--- src/rtl/mem_port_arbiter.sv ---
// Shares one single-ported synchronous memory between instruction fetch and load/store.
// Data wins conflicts, but a pending fetch waits at most MAX_D_BURST cycles.
module mem_port_arbiter #(
  parameter int MAX_D_BURST = 4,
  parameter int AW          = 32
) (
  input  logic          clk_i,
  input  logic          reset_i,
  input  logic          ird_i,
  input  logic [AW-1:0] iaddr_i,
  output logic [31:0]   irdata_o,
  output logic          i_stall_o,
  input  logic          drd_i,
  input  logic          dwr_i,
  input  logic [AW-1:0] daddr_i,
  input  logic [31:0]   dwdata_i,
  input  logic [3:0]    dbe_i,
  output logic [31:0]   drdata_o,
  output logic          d_stall_o,
  output logic [AW-1:0] mem_addr_o,
  output logic          mem_rd_o,
  output logic          mem_wr_o,
  output logic [3:0]    mem_be_o,
  output logic [31:0]   mem_wdata_o,
  input  logic [31:0]   mem_rdata_i
);

  typedef enum logic [1:0] {RESP_NONE, RESP_I, RESP_D} resp_e;

  localparam logic [3:0] MAX_RUN = 4'(MAX_D_BURST);

  resp_e       resp_sel_q, resp_sel_d;
  logic [3:0]  run_q, run_d;
  logic [31:0] irdata_q;
  logic        d_req, grant_i, grant_d;

  // Grants are forced low in reset so every strobe and stall reads 0.
  always_comb begin
    d_req   = drd_i | dwr_i;
    grant_d = !reset_i && d_req && (!ird_i || (run_q < MAX_RUN));
    grant_i = !reset_i && ird_i && !grant_d;
  end

  always_comb begin
    mem_addr_o  = '0;
    mem_rd_o    = 1'b0;
    mem_wr_o    = 1'b0;
    mem_be_o    = 4'b0;
    mem_wdata_o = 32'h0;
    if (grant_i) begin
      mem_rd_o   = 1'b1;
      mem_addr_o = {iaddr_i[AW-1:2], 2'b00};
    end else if (grant_d) begin
      mem_addr_o = daddr_i;
      if (dwr_i) begin
        mem_wr_o    = 1'b1;
        mem_be_o    = dbe_i;
        mem_wdata_o = dwdata_i;
      end else begin
        mem_rd_o = 1'b1;
      end
    end
  end

  always_comb begin
    i_stall_o = !reset_i && ird_i && !grant_i;
    d_stall_o = !reset_i && d_req && !grant_d;
  end

  // A write (even with drd_i also high) produces no read response.
  always_comb begin
    resp_sel_d = RESP_NONE;
    if (grant_i)              resp_sel_d = RESP_I;
    else if (grant_d && !dwr_i) resp_sel_d = RESP_D;
  end

  always_comb begin
    run_d = run_q;
    if (!ird_i || grant_i)                 run_d = 4'd0;
    else if (grant_d && (run_q < MAX_RUN)) run_d = run_q + 4'd1;
  end

  always_ff @(posedge clk_i or posedge reset_i) begin
    if (reset_i) begin
      resp_sel_q <= RESP_NONE;
      run_q      <= 4'd0;
      irdata_q   <= 32'h0;
    end else begin
      resp_sel_q <= resp_sel_d;
      run_q      <= run_d;
      if (resp_sel_q == RESP_I) irdata_q <= mem_rdata_i;
    end
  end

  // Held word keeps the fetch output stable while fetch is stalled.
  always_comb begin
    irdata_o = (resp_sel_q == RESP_I) ? mem_rdata_i : irdata_q;
    drdata_o = (resp_sel_q == RESP_D) ? mem_rdata_i : 32'h0;
  end

endmodule

--- config.mk ---
export PLATFORM = asap7
export DESIGN_NAME = mem_port_arbiter
export DESIGN_NICKNAME = d
export VERILOG_FILES = /design/src/rtl/mem_port_arbiter.sv
export SDC_FILE = /design/constraint.sdc
export NUM_CORES = 1
export LEC_CHECK = 0
export ABC_AREA = 1
export BUFFER_PORTS_ARGS = -buffer_cell BUFx2_ASAP7_75t_R
export CAP_MARGIN = 30
export CORE_ASPECT_RATIO = 1.2
export CORE_MARGIN = 0.5
export CORE_UTILIZATION = 35
export CORNER = BC
export CTS_BUF_LIST = BUFx4_ASAP7_75t_R BUFx8_ASAP7_75t_R BUFx16f_ASAP7_75t_R
export CTS_CLUSTER_DIAMETER = 30
export DETAILED_ROUTE_END_ITERATION = 8
export PLACE_DENSITY = 0.7
export SLEW_MARGIN = 20
export SYNTH_ARGS = -nofsm -noshare
export SYNTH_HDL_FRONTEND = slang
export SYNTH_SLANG_ARGS = --single-unit
export TNS_END_PERCENT = 100
--- constraint.sdc ---
# times in ps, capacitances in fF
create_clock -name clk_i -period 140 [get_ports clk_i]
set_input_delay 7 -clock clk_i [delete_from_list [all_inputs] [get_ports clk_i]]
set_output_delay 7 -clock clk_i [all_outputs]
set_load 1 [all_outputs]
# Word level (Yosys, flattened, before mapping)
# Cells that the tools add are included.
classes:
  addsub: 1
  order_cmp: 1
  eq_ne: 2
  mux: 20
  bitwise_logic: 1
  n_reduce_logical: 16
op_table:
  columns: ["op", "count"]
  rows:
  - ["$mux W32", 7]
  - ["$mux W4", 5]
  - ["$logic_and A1 B1 Y1", 8]
  - ["$mux W1", 6]
  - ["$logic_not A1 Y1", 5]
  - ["$add A4 B1 Y4 const B", 1]
  - ["$lt A4 B3 Y1 const B", 1]
  - ["$mux W2", 2]
  - ["$eq A2 B1 Y1 const B", 1]
  - ["$eq A2 B2 Y1 const B", 1]
  - ["$logic_or A1 B1 Y1", 2]
  - ["$reduce_bool A2 Y1", 1]
  - ["$or A1 B1 Y1", 1]
word_totals:
  register_bits: 38
  input_bits: 137
  out_inout_bits: 136
  elab_cells: 44

# Logic depth before layout (Yosys ltp)
# Gate-level depths: netlist of the first run.
logic_depth:
  word_depth: 7
  ltp_mapped: 6

# Worst setup path before layout of the first run
# No wires, ideal clock.
synth_path:
  kind: "reg2reg"
  from: "reg resp_sel_q[0]"
  to: "reg irdata_q[10]"
  setup_ps: 14.9
  arrival_time_ps: 129.2
  t_required_ps: 125.1
  slack_ps: -4.1
  path_stages_with_launch: 6
  n_path_buf: 2
  synth_period_minus_slack_ps: 144.1
  cell_sequence: "DFFASRHQNx1 OR2x2 BUFx6f BUFx12f NAND2x1 OA21x2"
synth_via:
  elab_chain_len: 2
synth_rtl:
  columns: ["element", "line", "text"]
  rows:
  - ["start: declaration", "32", "resp_e resp_sel_q, resp_sel_d;"]
  - ["start signal: assignment", "89", "resp_sel_q <= resp_sel_d;"]
  - ["$eq A2 B1 Y1", null, null]
  - ["$mux W32", null, null]
  - ["net irdata_o[10]", "11", "output logic [31:0] irdata_o,"]
  - ["end signal: assignment", "91", "if (resp_sel_q == RESP_I) irdata_q <= mem_rdata_i;"]
  - ["end: declaration", "34", "logic [31:0] irdata_q;"]
# The timed path passes the listed nets, and every way through them passes these cells.
# A chain may end at the register's enable or synchronous reset.

# Worst setup path after layout of the first run
layout_path:
  from: "reg run_q[2]"
  to: "out mem_addr_o[12]"
layout_via:
  elab_chain_len: 6
layout_rtl:
  columns: ["element", "line", "text"]
  rows:
  - ["start: declaration", "33", "logic [3:0] run_q, run_d;"]
  - ["start signal: assignment", "90", "run_q <= run_d;"]
  - ["$lt A4 B3 Y1 (*)", "40", "grant_d = !reset_i && d_req && (!ird_i || (run_q < MAX_RUN));"]
  - ["$logic_or A1 B1 Y1 (*)", "40", null]
  - ["$logic_and A1 B1 Y1 (*)", "40", null]
  - ["$logic_not A1 Y1", "41", "grant_i = !reset_i && ird_i && !grant_d;"]
  - ["$logic_and A1 B1 Y1", "41", null]
  - ["$mux W32 (*)", "50", "if (grant_i) begin"]
  - ["end: declaration", "20", "output logic [AW-1:0] mem_addr_o,"]
# Every way passes the cells marked *; elsewhere a longest branch is shown, timed or not.

==> results of run 1 <==
-- flip-flops by register name, indices dropped and copies added (netlist names) --
register,cells
run_q,4
resp_sel_q,2
irdata_q,32
-- placed cells by master, fill, tap and decap left out, types with 5 or more instances in the layout --
master and count:
BUFx4 5, OA21x2 32, INVx2 5, BUFx12f 17, AND3x1 35, INVx1 34
NAND2x2 33, OAI21x1 36, NOR2x1 6, BUFx2 214, TIEHIx1 38, DFFASRHQNx1 38
BUFx6f 16, AND4x1 36, BUFx3 141, NAND3x1 28
-- kinds of logic after synthesis --
family / synth area share, %
AO/OA/AOI/OAI: 17.64
XOR/XNOR: 0.7242
buffers and inverters: 13.46
flip-flops: 32.52
other: 0.09875
AND/OR/NAND/NOR: 35.55
-- worst max path at each step --
stage,from,to,slack [ps],depth (start not counted)
after CTS,run_q[2]$_DFFE_PP0P_,mem_addr_o[2],-57,7
after floorplan,resp_sel_q[0]$_DFF_PP0_,irdata_q[10]$_DFF_PP0_,-4,5
after detailed placement,run_q[3]$_DFFE_PP0P_,mem_be_o[0],-11,5
after global routing,run_q[2]$_DFFE_PP0P_,mem_be_o[3],-66,6
final,run_q[2]$_DFFE_PP0P_,mem_addr_o[12],-58,7
after global placement,run_q[2]$_DFFE_PP0P_,mem_wdata_o[3],-10,5
-- what timing repair did --
item	4_1_cts	5_1_grt
pin swaps	12	24
setup buffers	33	9
resized for setup	170	46
cloned	15	3
endpoints found under the setup margin	162	172
hold buffers	45	1
endpoints found under the hold margin	34	6
-- critical path: cells and delay by family (launching register included) --
family / cells / cell delay, ps
compound gates: 3 / 31
buf+inv: 4 / 66
flops: 1 / 48
-- power by group through the flow --
| stage | sequential [mW] | clock, mW | combinational (mW) |
|---|---|---|---|
| finish | 0.535 | 0.244 | 0.884 |
| floorplan | 0.515 | 0 | 0.385 |
| global route | 0.539 | 0.262 | 0.920 |
| detailed placement | 0.517 | 0 | 0.636 |
| global placement | 0.516 | 0 | 0.631 |
| CTS | 0.531 | 0.251 | 0.856 |
-- layout make-up --
class	instances	area, µm²	share of cell area (%)
flip-flops and latches	38	14.41	17.44
clock buffers	5	0.5103	0.6179
inverters	40	1.866	2.260
repair buffers	389	34.93	42.30
clock inverters	3	0.2479	0.3001
multi-input cells	220	26.33	31.89
tie cells	38	1.662	2.013
well taps	90	2.624	3.178
-- routing by layer --
metal	vias to the layer above	share of wire [%]	track usage, %
M7	-	0	0
M6	0	0	0
M5	0	5.1	3.475
M4	111	14	5.688
M3	430	51	23.82
M2	2478	30	20.79
M1	1889	-	-
==> impl_metrics.csv, run 1 <==
group,metric,value,unit
global_route,grt_overflow,0,
setup_path,worstPathMaxFanout,8,
sta,clock.fmax,5.055,GHz
clocking,clock_path_buffers,2,
outcome,violations,"negative setup slack",
min_path,min_to,"run_q[2]$_DFFE_PP0P_",
routing,wl_m4,206,µm
setup_path,critPathMaxStageDelay,48,ps
place,dp_hpwl,980.5,µm
final_layout,instances_no_fill,823,
clocking,clock_sink_count,38,
final_layout,diodes,0,
power,powerDensity,20140,nW/µm²
setup_path,reg2reg_to,"irdata_q[5]$_DFF_PP0_",
sta,period_share,141.3,%
clocking,cts_made_buffers,5,
run,maxCapViolations,0,
clocking,tritoncts,"done",
routing,wl_per_cell,1.735,µm
place,pre_cts_ws,-11.07,ps
clocking,root_buffer,"BUFx4",
sta,skew,2.430,ps
sta,fin_ws,-57.84,ps
final_layout,final_nets,869,
routing,dr_total_vias,4908,
place,place_area,66.56,µm²
setup_path,cp-end-kind,"output pin",
clocking,cts.clk_slew.worst_paths,18,ps
global_route,grt_max_degree,42,
floorplan,initial_utilization,35.72,%
power,comb_power_share,53.2,%
final_layout,finalCoreUtilization,66.60,%
sta,rsz0062_at_grt,"yes",
floorplan,ios,273,
logic_synthesis,ys_seq_area_share,32.52,%
routing,wl_m3,724,µm
setup_path,cp-start-kind,"flop",
floorplan,die_area,150.1,µm²
setup_path,timing.rr.start,"resp_sel_q[0]$_DFF_PP0_",
logic_synthesis,synth_cells,334,
setup_path,path_cells,"BUFx3, AOI21x1, OAI21x1, BUFx6f, BUFx12f, OAI21x1, BUFx3",
global_route,grt_pass1_wl,2.167,mm
power,switchingPower,560.8,µW
routing,m2Wirelength,423,µm
routing,drt_iter0_markers,56,
logic_synthesis,yosys_warnings,1,
final_layout,finalInstanceArea,82.58,µm²
global_route,grt_pass1_vias,4989,
power,internal_power,1.103,mW
floorplan,fp.dieW,11.27,µm
clocking,ctsHtreeMaxLevel,2,
logic_synthesis,syn-cell-area,44.29,µm²
logic_synthesis,synth_area_per_cell,0.1326,µm²
power,switching_share,33.71,%
routing,drt_drc_violations_left,0,
routing,via_per_inst,5.964,
sta,tightest_slew,90.64,ps
setup_path,crit_type,"reg -> out",
min_path,min_path_type,"in -> reg",
setup_path,r2r_cells,6,
logic_synthesis,yosysTopAreaCell,"DFFASRHQNx1",
routing,first_pass_iters,4,
place,numPortBuffers,270,
power,max-vdd-ir-drop,9426,µV
sta,min_period,197.8,ps
clocking,clk_latency,42,ps
setup_path,r2r_setup_slack,-22,ps
global_route,grt_usage,11.10,%
min_path,min-delay-start,"reset_i",
logic_synthesis,synth_flop_cell,"DFFASRHQNx1",
sta,hold_viol,0,
power,power.share.clock,14.7,%
logic_synthesis,synth-seq-cells,38,
sta,whs,0.5374,ps
logic_synthesis,synth_common_cells,"38 x DFFASRHQNx1, 36 x AND4x1, 36 x OAI21x1",
power,p_leak,58.67,nW
routing,routed_wl,1.428,mm
floorplan,die_h,13.32,µm
sta,finalSetupViolations,169,
logic_synthesis,synthTopCellsByArea,"DFFASRHQNx1 33%, NAND3x1 11%, OAI21x1 9.5%",
final_layout,fillers,561,
routing,ant_nets,0,
min_path,hold_depth,4,
place,place_congestion,0.6583,
place,dp_cells,717,
outcome,status,"finished, violations left",
floorplan,row_count,45,
logic_synthesis,yosysTopAreaCellShare,32.52,%
setup_path,critPathSlowestCell,"DFFASRHQNx1",
sta,drv_slew,0,
power,seqPwrFrac,32.2,%
sta,maxSlewHeadroom,71.68,%
setup_path,critical_path_required,133,ps
final_layout,area_delta_synth_final,86.44,%
logic_synthesis,synth.distinct_cells,24,
power,power.total,1.663,mW
logic_synthesis,yosysMostFrequentCell,"DFFASRHQNx1",
final_layout,drive_gt1_share,65.08,%
sta,finalSetupTns,-7187,ps
logic_synthesis,async_reset_ff_share,100.0,%
floorplan,design.core.area,124.0,µm²
setup_path,worstPathArrival,191,ps
(Power assumes the default switching activity.)
==> run 2, diff against run 1 <==
--- a/config.mk
+++ b/config.mk
@@ -6,7 +6,6 @@
 export NUM_CORES = 1
 export LEC_CHECK = 0
 export ABC_AREA = 1
-export BUFFER_PORTS_ARGS = -buffer_cell BUFx2_ASAP7_75t_R
 export CAP_MARGIN = 30
 export CORE_ASPECT_RATIO = 1.2
 export CORE_MARGIN = 0.5
@@ -15,7 +14,8 @@
 export CTS_BUF_LIST = BUFx4_ASAP7_75t_R BUFx8_ASAP7_75t_R BUFx16f_ASAP7_75t_R
 export CTS_CLUSTER_DIAMETER = 30
 export DETAILED_ROUTE_END_ITERATION = 8
-export PLACE_DENSITY = 0.7
+export DONT_BUFFER_PORTS = 1
+export PLACE_DENSITY = 0.49
 export SLEW_MARGIN = 20
 export SYNTH_ARGS = -nofsm -noshare
 export SYNTH_HDL_FRONTEND = slang
==> run 2 against run 1 <==
  * The run still ends with negative setup slack unresolved
  * Setup slack better by 9.5 ps
  * Critical path depth is 1 lower
  * Via count is 20% lower
==> impl_metrics.csv, run 2 (synthesized netlist as in run 1, its figures left out) <==
group,metric,value,unit
outcome,status,"finished, violations left",
outcome,violations,"negative setup slack",
sta,fin_ws,-48.36,ps
power,powerDensity,20510,nW/µm²
routing,dr_total_vias,3945,
setup_path,critPathSlowestCell,"DFFASRHQNx1",
routing,drt_drc_violations_left,0,
place,dp_cells,442,
floorplan,ios,273,
final_layout,largest_register_ffs,32,
place,pre_cts_ws,-3.692,ps
final_layout,multi_input_area,26.20,µm²
setup_path,worstPathMaxFanout,13,
routing,routed_wl,1.254,mm
setup_path,crit_top_cell,"OAI21x1",
clocking,cts_made_buffers,5,
clocking,cts.clk_slew.worst_paths,17,ps
global_route,grt_pass1_wl,1.865,mm
setup_path,worstPathArrival,181,ps
final_layout,final_nets,630,
place,dp_hpwl,764.4,µm
setup_path,critical_path_required,133,ps
clocking,tritoncts,"done",
routing,via_per_inst,6.767,
run,maxCapViolations,0,
sta,hold_viol,0,
setup_path,timing.rr.start,"run_q[2]$_DFFE_PP0P_",
min_path,min_to,"resp_sel_q[0]$_DFF_PP0_",
power,p_leak,44.40,nW
global_route,grt_usage,9.664,%
routing,ant_nets,0,
sta,clock.fmax,5.309,GHz
setup_path,cp-end-kind,"output pin",
sta,skew,2.933,ps
power,power.total,1.301,mW
min_path,min_path_type,"in -> reg",
sta,drv_slew,0,
sta,period_share,134.5,%
sta,maxSlewHeadroom,68.20,%
setup_path,critPathMaxStageDelay,44,ps
floorplan,die_h,13.32,µm
floorplan,row_count,45,
sta,rsz0062_at_grt,"yes",
final_layout,mostFrequentLayoutCells,"106 x BUFx2, 38 x DFFASRHQNx1, 38 x TIEHIx1",
final_layout,diodes,0,
sta,tightest_slew,101.8,ps
sta,min_period,188.4,ps
final_layout,fillers,602,
setup_path,path_cells,"INVx1, OAI21x1, BUFx3, BUFx12f, NAND3x1, OAI21x1",
clocking,clock_sink_count,38,
floorplan,fp.dieW,11.27,µm
global_route,grt_max_degree,47,
clocking,clk_latency,41,ps
setup_path,cp-start-kind,"flop",
power,max-vdd-ir-drop,7516,µV
routing,wl_per_cell,2.151,µm
global_route,grt_overflow,0,
min_path,min-delay-start,"drd_i",
clocking,clock_path_buffers,2,
final_layout,area_delta_synth_final,43.19,%
final_layout,drive_gt1_share,46.86,%
final_layout,regArea,14.41,µm²
floorplan,initial_utilization,35.72,%
final_layout,finalCoreUtilization,51.15,%
sta,whs,1.247,ps
floorplan,design.core.area,124.0,µm²
setup_path,r2r_setup_slack,-13,ps
min_path,hold_depth,4,
clocking,ctsHtreeMaxLevel,2,
place,numPortBuffers,0,
setup_path,reg2reg_to,"resp_sel_q[1]$_DFF_PP0_",
routing,drt_iter0_markers,83,
clocking,root_buffer,"BUFx4",
setup_path,r2r_cells,7,
global_route,grt_pass1_vias,4002,
final_layout,regMostFlops,"irdata_q",
sta,finalSetupViolations,172,
routing,first_pass_iters,4,
place,place_congestion,0.6143,
setup_path,crit_type,"reg -> out",
final_layout,reg_top3,"irdata_q: 32 flops, run_q: 4 flops, resp_sel_q: 2 flops",
final_layout,instances_no_fill,583,
floorplan,die_area,150.1,µm²
final_layout,final_common_cell,"BUFx2",
[run 2: changes by cell type in the layout (fill, tap and decap cells not counted), sizes merged]
cell and delta:
BUF -239, INV -1
[run 2: cell type report]
type                    count  share of cell area [%]
clock inverters             2                  0.1839
clock buffers               5                  0.8046
tie cells                  38                   2.621
multi-input cells         220                   41.31
inverters                  40                   2.943
flip-flops and latches     38                   22.71
well taps                  90                   4.138
repair buffers            150                   25.29
[run 2: routing by layer]
metal | GRT usage [%] | wire length [µm] | up-vias | share of wire, %
M2 | 18.34 | 383 | 2019 | 31
M1 | - | - | 1409 | -
M4 | 4.102 | 160 | 128 | 13
M5 | 4.378 | 99 | 0 | 7.9
M6 | 0 | 0 | 0 | 0
M3 | 20.19 | 610 | 389 | 49
M7 | 0 | 0 | - | 0
[run 2: worst max-delay path by stage]
stage                             end               startpoint  slack [ps]  cells past startpoint
3_5_place_dp            mem_addr_o[6]     run_q[2]$_DFFE_PP0P_          -4                      6
6_report                mem_addr_o[4]     run_q[3]$_DFFE_PP0P_         -48                      6
3_3_place_gp          mem_wdata_o[20]     run_q[2]$_DFFE_PP0P_          -3                      4
2_1_floorplan  irdata_q[10]$_DFF_PP0_  resp_sel_q[0]$_DFF_PP0_          -4                      5
5_1_grt                 mem_addr_o[5]     run_q[3]$_DFFE_PP0P_         -54                      6
4_1_cts               mem_wdata_o[25]     run_q[3]$_DFFE_PP0P_         -48                      5
[run 2: timing repair]
action	4_1_cts	5_1_grt
pin swaps	33	52
hold buffers	101	5
resized for setup	52	20
gates cloned	12	4
setup buffers	13	5
hold endpoints to repair	76	3
setup endpoints to repair	167	172
[run 2: per-stage QoR]
stage / cell area (µm²) / TNS [ps]
after global placement: 46.90 / -127.8
after global routing: 63.42 / -6200
after CTS: 62.08 / -5392
after floorplan: 45.91 / -110.5
after detailed placement: 46.90 / -143.8
final: 63.42 / -5252
[run 2: power breakdown]
group          internal, mW  leakage [nW]  switching (mW)
combinational         0.294          39.4           0.256
sequential            0.464          4.56          0.0654
clock                0.0904         0.446           0.131
[run 2: worst max-delay path, delay by kind of cell (launching register included)]
| kind | cells | cell delay [ps] |
|---|---|---|
| buffers and inverters | 3 | 51 |
| flip-flops | 1 | 44 |
| AO/OA/AOI/OAI | 2 | 26 |
| AND/OR/NAND/NOR | 1 | 14 |
==> run 3, diff against run 2 <==
--- a/config.mk
+++ b/config.mk
@@ -7,15 +7,18 @@
 export LEC_CHECK = 0
 export ABC_AREA = 1
 export CAP_MARGIN = 30
+export CELL_PAD_IN_SITES_DETAIL_PLACEMENT = 1
+export CELL_PAD_IN_SITES_GLOBAL_PLACEMENT = 2
 export CORE_ASPECT_RATIO = 1.2
 export CORE_MARGIN = 0.5
-export CORE_UTILIZATION = 35
+export CORE_UTILIZATION = 31
 export CORNER = BC
 export CTS_BUF_LIST = BUFx4_ASAP7_75t_R BUFx8_ASAP7_75t_R BUFx16f_ASAP7_75t_R
 export CTS_CLUSTER_DIAMETER = 30
 export DETAILED_ROUTE_END_ITERATION = 8
 export DONT_BUFFER_PORTS = 1
-export PLACE_DENSITY = 0.49
+export HOLD_SLACK_MARGIN = 10.0
+export PLACE_DENSITY = 0.73
 export SLEW_MARGIN = 20
 export SYNTH_ARGS = -nofsm -noshare
 export SYNTH_HDL_FRONTEND = slang
==> run 3 against run 2 <==
  * The run still ends with negative setup slack unresolved
  * Non-clock buffer count rose by 35
  * Highest routed layer unchanged
  * Global-route usage fell by 0.18 points
  * Clock power rose by 13%
  * Clock skew fell by 0.17 ps
==> impl_metrics.csv, run 3 (synthesized netlist as in run 1, its figures left out) <==
group,metric,value,unit
power,comb_power_share,43.1,%
final_layout,final_nets,665,
global_route,grt_pass1_wl,1.999,mm
power,power.share.clock,18.0,%
run,maxCapViolations,0,
final_layout,diodes,0,
floorplan,design.core.area,140.7,µm²
clocking,cts.clk_slew.worst_paths,19,ps
final_layout,area_delta_synth_final,51.42,%
final_layout,finalCoreUtilization,47.68,%
routing,dr_total_vias,4158,
global_route,grt_pass1_vias,4027,
setup_path,cp-start-kind,"flop",
final_layout,largest_register_ffs,32,
final_layout,regMostFlops,"irdata_q",
final_layout,mostFrequentLayoutCells,"148 x BUFx2, 38 x DFFASRHQNx1, 38 x TIEHIx1",
setup_path,startpoint,"run_q[3]$_DFFE_PP0P_",
sta,rsz0062_at_grt,"yes",
routing,drt_drc_violations_left,0,
setup_path,cp-end-kind,"output pin",
clocking,cts_made_buffers,5,
routing,via_per_inst,6.653,
outcome,status,"finished, violations left",
setup_path,cp-endpoint,"mem_wdata_o[2]",
setup_path,reg2reg_to,"resp_sel_q[1]$_DFF_PP0_",
routing,routed_wl,1.499,mm
clocking,clk_latency,42,ps
power,internal_power,878.4,µW
sta,clock.fmax,5.255,GHz
setup_path,crit_type,"reg -> out",
floorplan,die_h,14.09,µm
sta,tightest_slew,98.98,ps
clocking,ctsHtreeMaxLevel,2,
min_path,min_path_type,"in -> reg",
routing,first_pass_iters,4,
global_route,grt_overflow,0,
routing,wl_m4,202,µm
place,numPortBuffers,0,
global_route,grt_max_degree,71,
sta,fin_ws,-50.29,ps
clocking,clock_sink_count,38,
final_layout,final_common_cell,"BUFx2",
sta,maxSlewHeadroom,69.07,%
power,seqPwrFrac,38.9,%
place,dp_hpwl,824.2,µm
sta,drv_slew,0,
sta,min_period,190.3,ps
setup_path,r2r_cells,7,
routing,m2Wirelength,456,µm
final_layout,finalInstanceArea,67.07,µm²
power,max-vdd-ir-drop,8325,µV
routing,wl_m3,739,µm
routing,drt_iter0_markers,124,
setup_path,timing.rr.start,"run_q[3]$_DFFE_PP0P_",
clocking,tritoncts,"done",
sta,hold_viol,0,
floorplan,ios,273,
setup_path,path_cells,"INVx1, OAI21x1, BUFx6f, BUFx12f, AND4x1",
floorplan,initial_utilization,31.49,%
routing,ant_nets,0,
final_layout,drive_gt1_share,54.25,%
sta,skew,2.758,ps
sta,finalSetupViolations,164,
setup_path,r2r_setup_slack,-17,ps
setup_path,critical_path_required,133,ps
setup_path,worstPathArrival,183,ps
sta,finalSetupTns,-5599,ps
setup_path,critPathSlowestCell,"DFFASRHQNx1",
power,switching_share,36.43,%
power,switchingPower,503.4,µW
power,p_leak,44.25,nW
setup_path,critPathMaxStageDelay,46,ps
routing,wl_per_cell,2.398,µm
sta,period_share,135.9,%
floorplan,row_count,48,
place,place_congestion,0.5978,
floorplan,fp.dieW,11.91,µm
floorplan,die_area,167.9,µm²
clocking,clock_path_buffers,2,
clocking,root_buffer,"BUFx4",
power,powerDensity,20600,nW/µm²
global_route,grt_usage,9.481,%
place,place_area,46.96,µm²
outcome,violations,"negative setup slack",
final_layout,reg_top3,"irdata_q: 32 flops, run_q: 4 flops, resp_sel_q: 2 flops",
final_layout,fillers,925,
setup_path,worstPathMaxFanout,16,
-- run 3: changes by cell type in the layout (fill, tap and decap cells not counted), moves of 2 or more --
cell	previous run	this run
NAND2x1	11	2
INVx3	0	2
NAND3x1	25	14
BUFx16f	5	0
NAND3x2	6	17
BUFx3	14	8
NAND2x2	24	33
BUFx2	106	148
INVx2	7	5
BUFx12f	10	13
BUFx6f	10	8
BUFx4f	1	6
-- run 3: repair_timing --
item	4_1_cts	5_1_grt
hold buffers	101	47
setup buffers	5	1
gates resized for setup	79	32
pin swaps	7	17
cloned	12	3
hold endpoints to repair	76	38
endpoints found under the setup margin	162	169
-- run 3: metrics by stage --
step	std cells	power [mW]	setup WS, ps	hold slack, ps
4_1_cts	576	1.325	-45.68	-20.27
6_report	625	1.382	-50.29	15.12
3_3_place_gp	450	0.9145	-1.358	4.920
5_1_grt	625	1.427	-57.73	14.31
3_5_place_dp	450	0.9190	-1.642	5.143
2_1_floorplan	371	0.8994	-4.060	4.668
-- run 3: layout make-up --
type	instances	area (µm²)	area share, %
tie	38	1.662	2.478
inverter	40	1.866	2.783
timing repair buffer	185	17.41	25.96
tap	96	2.799	4.174
sequential	38	14.41	21.48
clock buffer	5	0.5103	0.7609
clock inverter	3	0.2479	0.3696
multi-input combinational	220	28.17	42.00
-- run 3: worst min-delay path by stage --
| stage | slack (ps) | startpoint | end | depth (start not counted) |
|---|---|---|---|---|
| floorplan | 5 | reset_i | irdata_q[0]$_DFF_PP0_ | 1 |
| global placement | 5 | dwr_i | resp_sel_q[1]$_DFF_PP0_ | 1 |
| global route | 14 | mem_rdata_i[15] | irdata_q[15]$_DFF_PP0_ | 5 |
| detailed placement | 5 | dwr_i | resp_sel_q[1]$_DFF_PP0_ | 1 |
| finish | 15 | ird_i | run_q[3]$_DFFE_PP0P_ | 5 |
| CTS | -20 | mem_rdata_i[6] | irdata_q[6]$_DFF_PP0_ | 2 |
-- run 3: worst max-delay path: cells and delay by family, from the launching register on --
family | cells | cell delay (ps)
compound gates | 1 | 16
buf+inv | 3 | 49
flops | 1 | 46
simple gates | 1 | 24
-- run 3: power by group through the flow --
stage                     Sequential [mW]  Combinational [mW]  Clock [mW]
after CTS                           0.533               0.534       0.258
after detailed placement            0.517               0.402           0
final                               0.538               0.595       0.249
after global placement              0.517               0.397           0
after floorplan                     0.515               0.385           0
after global routing                0.542               0.619       0.267
-- run 3: layer usage --
layer | share of wire [%] | up-vias | track usage [%]
M1 | - | 1472 | -
M2 | 30 | 2122 | 18.15
M3 | 49 | 428 | 19.97
M5 | 6.7 | 0 | 3.481
M6 | 0 | 0 | 0
M7 | 0 | - | 0
M4 | 13 | 136 | 4.500
